--- config.mk ---
export PLATFORM = ihp-sg13g2
export DESIGN_NAME = mul_seq
export DESIGN_NICKNAME = d
export VERILOG_FILES = /design/src/rtl/mul_seq.sv
export SDC_FILE = /design/constraint.sdc
export NUM_CORES = 1
export LEC_CHECK = 0
export BUFFER_PORTS_ARGS = -buffer_cell sg13g2_buf_2
export CAP_MARGIN = 20
export CORE_MARGIN = 22
export CORE_UTILIZATION = 53
export CTS_CLUSTER_DIAMETER = 200
export DETAILED_ROUTE_END_ITERATION = 16
export PLACE_DENSITY = 0.86
export SKIP_CTS_REPAIR_TIMING = 1
export SKIP_LAST_GASP = 1
export SLEW_MARGIN = 15
export SYNTH_ARGS = -nofsm -noshare
export SYNTH_HDL_FRONTEND = slang
export SYNTH_SLANG_ARGS = --single-unit
--- constraint.sdc ---
create_clock -name clk -period 4.06 [get_ports clk]
set_clock_uncertainty 0.05 [all_clocks]
set_input_delay 0.812 -clock clk [delete_from_list [all_inputs] [get_ports clk]]
set_output_delay 0.812 -clock clk [all_outputs]
set_load 0.01 [all_outputs]
--- src/rtl/mul_seq.sv ---
`default_nettype none
// ============================================================================
//  Module   : mul_seq
//  Purpose  : 16x16 unsigned shift-add multiplier that time-shares an
//             external 16-bit ALU; 16 BUSY cycles per product.
//             MUL_SEQ_ZERO_BYPASS_EN: zero operands skip straight to DONE.
//  Revision : 1.0  initial release
// ============================================================================
module mul_seq (
    input  logic        clk,
    input  logic        rst,
    input  logic        req_valid,
    output logic        req_ready,
    input  logic [15:0] op_a,
    input  logic [15:0] op_b,
    output logic        rsp_valid,
    input  logic        rsp_ready,
    output logic [31:0] product,
    output logic [15:0] alu_a,
    output logic [15:0] alu_b,
    output logic [2:0]  alu_fun,
    input  logic [15:0] alu_r,
    input  logic        alu_c,
    output logic        busy
);

    typedef enum logic [1:0] {
        S_IDLE = 2'd0,
        S_BUSY = 2'd1,
        S_DONE = 2'd2
    } state_t;

    localparam logic [2:0] c_ALU_ADD = 3'b000;

    state_t      state_q, state_d;
    logic [15:0] mcand_q, mcand_d;
    logic [15:0] acc_hi_q, acc_hi_d;
    logic [15:0] mplier_q, mplier_d;
    logic [4:0]  count_q, count_d;

    always_comb begin
        state_d  = state_q;
        mcand_d  = mcand_q;
        acc_hi_d = acc_hi_q;
        mplier_d = mplier_q;
        count_d  = count_q;
        case (state_q)
            S_IDLE: begin
                if (req_valid) begin
                    mcand_d  = op_a;
                    mplier_d = op_b;
                    acc_hi_d = 16'h0000;
                    count_d  = 5'd0;
                    state_d  = S_BUSY;
`ifdef MUL_SEQ_ZERO_BYPASS_EN
                    if ((op_a == 16'h0000) || (op_b == 16'h0000)) begin
                        mplier_d = 16'h0000;
                        state_d  = S_DONE;
                    end
`endif
                end
            end
            S_BUSY: begin
                // Carry and sum shift right together; the sum LSB becomes a
                // finished product bit entering the top of the multiplier.
                acc_hi_d = {alu_c, alu_r[15:1]};
                mplier_d = {alu_r[0], mplier_q[15:1]};
                count_d  = count_q + 5'd1;
                if (count_q == 5'd15) begin
                    state_d = S_DONE;
                end
            end
            S_DONE: begin
                if (rsp_ready) begin
                    state_d = S_IDLE;
                end
            end
            default: begin
                state_d = S_IDLE;
            end
        endcase
    end

    always_ff @(posedge clk or posedge rst) begin
        if (rst) begin
            state_q  <= S_IDLE;
            mcand_q  <= 16'h0000;
            acc_hi_q <= 16'h0000;
            mplier_q <= 16'h0000;
            count_q  <= 5'd0;
        end else begin
            state_q  <= state_d;
            mcand_q  <= mcand_d;
            acc_hi_q <= acc_hi_d;
            mplier_q <= mplier_d;
            count_q  <= count_d;
        end
    end

    assign req_ready = (state_q == S_IDLE);
    assign rsp_valid = (state_q == S_DONE);
    assign busy      = (state_q != S_IDLE);
    assign product   = {acc_hi_q, mplier_q};

    // ALU inputs are held at zero whenever no iteration is in progress.
    assign alu_fun = c_ALU_ADD;
    assign alu_a   = (state_q == S_BUSY) ? acc_hi_q : 16'h0000;
    assign alu_b   = ((state_q == S_BUSY) && mplier_q[0]) ? mcand_q : 16'h0000;

endmodule
`default_nettype wire

### Yosys cells after proc, flatten, opt, wreduce, memory -nomap -nowiden

Index checks and enable logic that the tools add are counted.

| storage, ports and cells | value |
|---|---|
| bits in registers | 55 |
| input port bits | 53 |
| output and inout port bits | 70 |
| logic and storage cells | 31 |

| operators by class | value |
|---|---|
| add/subtract/negate cells | 1 |
| equality and inequality tests | 6 |
| multiplexer cells | 12 |
| reductions and logical operators | 7 |

Operators by type and width:

| cell | number |
|---|---|
| $mux 16 | 4 |
| $pmux 16 s2 | 2 |
| $pmux 5 s2 | 1 |
| $mux 2 | 3 |
| $pmux 2 s3 | 1 |
| $add 5x1->5 const B | 1 |
| $eq 5x4->1 const B | 1 |
| $mux 5 | 1 |
| $ne 2x2->1 const B | 2 |
| $reduce_and 2->1 | 2 |
| $reduce_bool 2->1 | 2 |
| $reduce_and 3->1 | 1 |
| $eq 2x1->1 const B | 1 |
| $eq 2x2->1 const B | 1 |
| $logic_not 2->1 | 1 |
| $ne 2x1->1 const B | 1 |
| $logic_and 1x1->1 | 1 |

### Longest topological paths before layout

Gate-level depths: netlist (run 1).

| depth | value |
|---|---|
| word-level depth | 3 |
| depth in mapped cells | 7 |
| gate-level depth less buffers | 3 |

### Worst setup path before layout (run 1)

No wires, ideal clock.

| path | value |
|---|---|
| path kind | reg-to-output |
| from | register state_q[0] |
| to | output port alu_b[10] |
| arrival | 0.798 ns |
| data required time | 3.198 ns |
| setup slack | 2.400 ns |
| cell stages (with the launch flop) | 7 |
| buffers on the path | 3 |
| path through | dfrbpq_1 > nor2b_2 > buf_8 > and2_1 > buf_4 > buf_8 > and2_1 |

| between the ends | value |
|---|---|
| word-level cells in the longest chain between the ends | 3 |

RTL lines:

| what | RTL line | source |
|---|---|---|
| from (decl) | 35 | `state_t state_q, state_d;` |
| from (signal assigned) | 92 | `state_q <= state_d;` |
| $eq 2x1->1 | 108 | `assign alu_b = ((state_q == S_BUSY) && mplier_q[0]) ? mcand_q : 16'h0000;` |
| $logic_and 1x1->1 | 108 |  |
| $mux 16 | 108 |  |
| to (decl) | 20 | `output logic [15:0] alu_b,` |

Every way passes these cells.

### Worst setup path in the final report (run 1)

| path | value |
|---|---|
| from | register state_q[0] |
| to | output port alu_a[12] |

| between the ends | value |
|---|---|
| word-level cells in the longest chain between the ends | 2 |

RTL lines:

| what | RTL line | source |
|---|---|---|
| $eq 2x1->1 | 107 | `assign alu_a = (state_q == S_BUSY) ? acc_hi_q : 16'h0000;` |
| $mux 16 | 107 |  |
| to (decl) | 19 | `output logic [15:0] alu_a,` |

Every way passes these cells.

==> flow_summary.json, run 1 <==
{
  "status": "finished, final reports clean",
  "powerDensity_nw_per_um2": 353,
  "core_um2": 9070,
  "synth_common_cells": "dfrbpq_1 (55), mux2_1 (51), and2_1 (49)",
  "start_util_pct": 54.0,
  "tns_ns": 0,
  "crit_required_ns": 3.20,
  "post-place-ws_ns": 1.74,
  "cts_tree": "built",
  "max_slew_margin_pct": 90.6,
  "area_growth_syn_to_layout_pct": 22.0,
  "routed-wl-metal3_um": 4200,
  "h-tree-depth": 3,
  "via_count": 1898,
  "yosysMostFrequentCell": "dfrbpq_1",
  "clkSlewWorstSetupHoldPaths_ns": 0.05,
  "wl_um": 10100,
  "first_global_vias": 2127,
  "place.gp.congestion": 0.582,
  "wl_per_cell_um": 28.0,
  "ios": 123,
  "critPathArrivalTime_ns": 1.69,
  "timing.hold.ws_ns": 0.264,
  "final-seq-area_um2": 2690,
  "max-cap-violations": 0,
  "ys_warn_count": 1,
  "critPathSlowestCell": "dfrbpq_1",
  "drv_fanout": 0,
  "ys_seq_area_share_pct": 55.0,
  "finalCriticalPeriod_ns": 2.55,
  "hpwl_um": 8570,
  "setup_viol": 0,
  "fp.dieH_um": 140,
  "die-area_um2": 19600,
  "cp_cell_sequence": "nor2b_2 > buf_1 > buf_1 > buf_1 > buf_1 > buf_1 > and2_1 > buf_2",
  "n_tap_cell": 0,
  "syn_inst": 222,
  "placed_cells": 351,
  "end_kind": "primary output",
  "cpPeakStageDelay_ns": 0.25,
  "wl_metal2_um": 5840,
  "rsz0062_at_grt": "false",
  "syn_avg_cell_area_um2": 22.1,
  "ant_nets": 0,
  "crit_path_start_kind": "flop",
  "ir_drop_uv": 2020,
  "grt_use_total_pct": 6.98,
  "power.internal_mw": 1.58,
  "firstDrtPassIters": 4,
  "synth.largest_area_cell": "dfrbpq_1",
  "grt_pass1_wl_um": 15000,
  "clock_tree.root_cell": "buf_4",
  "power.share.sequential_pct": 55.8,
  "nNetsFinal": 415,
  "final_layout_size_suffix_gt1_share_pct": 36.0,
  "overflow": 0,
  "worst-path-max-fanout": 8,
  "synth_seq_cells": 55,
  "final_cells": 361,
  "groute.layer.metal4.usage_pct": 0,
  "diodes": 0,
  "grt.busiest_layer": "Metal2",
  "drv_slew": 0,
  "cts_buffer_depth": 2,
  "synth_cell_types": 24,
  "antenna_found_initial": 0,
  "hold_class": "flop to flop",
  "synth_area_um2": 4900,
  "worst-setup-path-type": "flop to primary output",
  "multi_input_area_um2": 1830,
  "fp-row-count": 25,
  "metal3_usage_pct": 10.2,
  "p_leak_nw": 234,
  "clockPowerShare_pct": 8.9,
  "clock_latency_ns": 0.22,
  "ys.flop_type": "dfrbpq_1",
  "drt_iter0_drc": 103,
  "cpMostUsedCell": "buf_1",
  "min_period_over_period_pct": 62.9,
  "synth_top_cell_area_share_pct": 55.0,
  "io_buffers": 119,
  "worstMarginPinSlew_ns": 0.235,
  "fmax_mhz": 392,
  "wl_metal4_um": 80,
  "power.switching_mw": 0.532,
  "n_fill_cell": 451,
  "drc": 0,
  "setup_ws_ns": 1.51,
  "yosys-top-cells-area": "dfrbpq_1 (55%), mux2_1 (19%), and2_1 (9.1%), buf_8 (4.3%), a21o_1 (4.1%)",
  "grtUsagemetal2_pct": 18.9,
  "grt_max_degree": 9,
  "cts-buffers-inserted": 9,
  "pwr-share-comb_pct": 35.4,
  "clock-sinks": 55,
  "power_switching_share_pct": 25.2,
  "hold_viol": 0,
  "via_per_inst": 5.26,
  "die_w_um": 140
}
## flip-flops by register name (all words and copies together) (netlist names)
signal    cells
acc_hi_q     16
mcand_q      16
mplier_q     16
state_q       2
count_q       5
## cell usage in the layout, fill, tap and decap left out
cell	count
nand3_1	2
nand4_1	1
buf_2	119
nor2_2	1
and3_1	1
nor2b_1	2
mux2_1	51
o21ai_1	7
nor2b_2	1
buf_1	26
a21oi_1	2
and2_1	49
nand2_1	3
nor2_1	2
buf_4	9
inv_1	6
nand2b_1	1
a21o_1	16
dfrbpq_1	55
nand3b_1	2
or2_1	2
tielo	3
## area by class of cell
cell class,instances,share of cell area (%)
multi-input cells,143,30.6
clock inverters,1,0.0911
clock buffers,9,2.19
tie cells,3,0.364
flip-flops and latches,55,45.1
repair buffers,145,21.2
inverters,5,0.456
## path summary, 6_finish.rpt
path / slack, ns / endpoint / start / depth (start not counted)
min reg2reg: 0.26 / state_q[1] / count_q[4] / 1
max in group asynchronous: 2.41 / acc_hi_q[14] / rst / 5
max: 1.51 / alu_a[12] / state_q[0] / 8
min in group asynchronous: 0.84 / mcand_q[1] / rst / 2
max reg2reg: 2.31 / mplier_q[1] / state_q[0] / 8
min: 0.26 / state_q[1] / count_q[4] / 1
## stage by stage
step	utilization [%]	cell area, µm²	power, mW
finish	65.9	5970	2.11
CTS	65.9	5970	2.14
detailed placement	64.4	5840	1.95
global route	65.9	5970	2.22
floorplan	-	4910	1.67
global placement	64.4	5840	1.92
## cell families after synthesis
family                 count (synthesis)  share of synthesized area [%]
AO/OA/AOI/OAI                         25                           5.82
buffers and inverters                 23                           7.52
flip-flops                            55                           55.0
multiplexers                          51                           18.9
other                                  1                          0.148
AND/OR/NAND/NOR                       67                           12.6
## power by group through the flow
stage               combinational [mW]  sequential [mW]  clock (mW)
floorplan                        0.483             1.18           0
global placement                 0.738             1.18           0
detailed placement               0.758             1.19           0
CTS                              0.762             1.18       0.195
global route                     0.812             1.20       0.210
finish                           0.746             1.18       0.187
## critical path, delay by kind of cell (launching register included)
| family | cells | cell delay (ns) |
|---|---|---|
| flip-flops | 1 | 0.25 |
| buffers and inverters | 6 | 0.90 |
| AND/OR/NAND/NOR | 2 | 0.31 |
## per-layer routing
layer / share of wire [%] / vias up
Metal4: 0.79 / 0
Metal3: 41 / 12
Metal5: 0 / -
Metal2: 58 / 825
Metal1: - / 1061
No activity file was read; power rests on OpenSTA's default activity.
==> inputs of run 2 (changes only) <==
--- a/config.mk
+++ b/config.mk
@@ -8,10 +8,10 @@
 export BUFFER_PORTS_ARGS = -buffer_cell sg13g2_buf_2
 export CAP_MARGIN = 20
 export CORE_MARGIN = 22
-export CORE_UTILIZATION = 53
+export CORE_UTILIZATION = 49
 export CTS_CLUSTER_DIAMETER = 200
 export DETAILED_ROUTE_END_ITERATION = 16
-export PLACE_DENSITY = 0.86
+export PLACE_DENSITY = 0.8
 export SKIP_CTS_REPAIR_TIMING = 1
 export SKIP_LAST_GASP = 1
 export SLEW_MARGIN = 15
==> constraint.sdc (replaced) <==
create_clock -name clk -period 2.6 [get_ports clk]
set_clock_uncertainty 0.05 [all_clocks]
set_input_delay 0.52 -clock clk [delete_from_list [all_inputs] [get_ports clk]]
set_output_delay 0.52 -clock clk [all_outputs]
set_load 0.01 [all_outputs]
==> flow_summary.json, run 2 (synthesized netlist as in run 1, its figures left out) <==
{
  "worst-setup-path-type": "flop to primary output",
  "drv_fanout": 0,
  "rsz0062_at_grt": "false",
  "fmax_mhz": 522,
  "fp-row-count": 26,
  "wl_metal2_um": 5520,
  "crit_path_start_kind": "flop",
  "rrSetupSlack_ns": 0.96,
  "die_w_um": 144,
  "worst-path-max-fanout": 8,
  "crit_required_ns": 2.03,
  "final-seq-area_um2": 2690,
  "hpwl_um": 8480,
  "power.share.sequential_pct": 55.8,
  "clkSlewWorstSetupHoldPaths_ns": 0.05,
  "hold_class": "flop to flop",
  "drv_slew": 0,
  "critPathArrivalTime_ns": 1.35,
  "core_um2": 9810,
  "worstMarginPinSlew_ns": 0.246,
  "routed-wl-metal3_um": 4450,
  "ios": 123,
  "pwr-share-comb_pct": 35.2,
  "layout_commonest_cell": "buf_2",
  "place.gp.congestion": 0.577,
  "power.switching_mw": 0.824,
  "p_total_mw": 3.28,
  "status": "finished, final reports clean",
  "nNetsFinal": 413,
  "tns_ns": 0,
  "grt_use_total_pct": 6.80,
  "start_util_pct": 49.9,
  "grt_max_degree": 9,
  "via_count": 1862,
  "wl_um": 10000,
  "final_cell_mix": "buf_2 (120), dfrbpq_1 (55), mux2_1 (51)",
  "power_switching_share_pct": 25.1,
  "cts-buffers-inserted": 9,
  "ant_nets": 0,
  "area_growth_syn_to_layout_pct": 21.7,
  "max-cap-violations": 0,
  "wl_metal4_um": 58,
  "first_global_vias": 2137,
  "end_kind": "primary output",
  "ir_drop_uv": 3150,
  "power.internal_mw": 2.46,
  "h-tree-depth": 3,
  "die-area_um2": 20700,
  "clock-sinks": 55,
  "diodes": 0,
  "fin_util_pct": 60.8,
  "firstDrtPassIters": 4,
  "via_per_inst": 5.19,
  "clockPowerShare_pct": 9.0,
  "hold_viol": 0,
  "clock_tree.root_cell": "buf_4",
  "n_fill_cell": 501,
  "grt_pass1_wl_um": 14900,
  "powerDensity_nw_per_um2": 551,
  "final_layout_size_suffix_gt1_share_pct": 36.5,
  "cts_buffer_depth": 2,
  "antenna_found_initial": 0,
  "p_leak_nw": 282,
  "fp.dieH_um": 144,
  "n_tap_cell": 0,
  "drc": 0,
  "reg_top3": "acc_hi_q: 16 flops, mcand_q: 16 flops, mplier_q: 16 flops",
  "clock_latency_ns": 0.23,
  "setup_viol": 0,
  "multi_input_area_um2": 1830,
  "cts_tree": "built",
  "min_period_over_period_pct": 73.7,
  "wl_per_cell_um": 27.9,
  "overflow": 0,
  "drt_iter0_drc": 81,
  "io_buffers": 119,
  "max_slew_margin_pct": 90.2,
  "finalCriticalPeriod_ns": 1.92
}
==> run 2: stage by stage <==
stage | hold slack, ns | area, µm² | cells | setup slack [ns]
CTS | 0.257 | 5960 | 359 | 0.643
finish | 0.257 | 5960 | 359 | 0.683
detailed placement | 0.250 | 5830 | 349 | 0.890
floorplan | 0.222 | 4910 | 224 | 0.859
global route | 0.280 | 5960 | 359 | 0.505
global placement | 0.237 | 5830 | 349 | 0.924
==> run 2: power groups by stage <==
stage	Combinational [mW]	Sequential (mW)	Clock, mW
2_1_floorplan	0.754	1.85	0
3_3_place_gp	1.15	1.84	0
3_5_place_dp	1.17	1.85	0
4_1_cts	1.18	1.84	0.308
5_1_grt	1.26	1.87	0.336
6_report	1.15	1.83	0.296
==> run 2: routing by layer <==
layer	up-vias	share of wire [%]	global-route usage, %
Metal5	-	0	0
Metal4	0	0.58	0
Metal3	13	44	10.5
Metal2	792	55	17.5
Metal1	1057	-	-
==> run 2: final cells by class <==
type                    count  share of cell area [%]
clock buffers               9                    2.19
clock inverters             1                  0.0913
inverters                   5                   0.456
multi-input cells         143                    30.6
flip-flops and latches     55                    45.2
tie cells                   3                   0.365
repair buffers            143                    21.1
==> run 2: final timing paths <==
| kind | startpoint | end | depth (start not counted) |
|---|---|---|---|
| max in group asynchronous | rst | acc_hi_q[7] | 4 |
| max | state_q[0] | alu_a[12] | 6 |
| min | count_q[4] | state_q[1] | 1 |
| min in group asynchronous | rst | mcand_q[14] | 2 |
| min reg2reg | count_q[4] | state_q[1] | 1 |
| max reg2reg | state_q[0] | mplier_q[5] | 7 |
==> run 2: worst max-delay path: stages, from the launching register on <==
cell,delay [ns]
dfrbpq_1,0.24
nor2b_2,0.20
buf_1,0.17
buf_1,0.16
buf_1,0.16
and2_1,0.11
buf_2,0.08
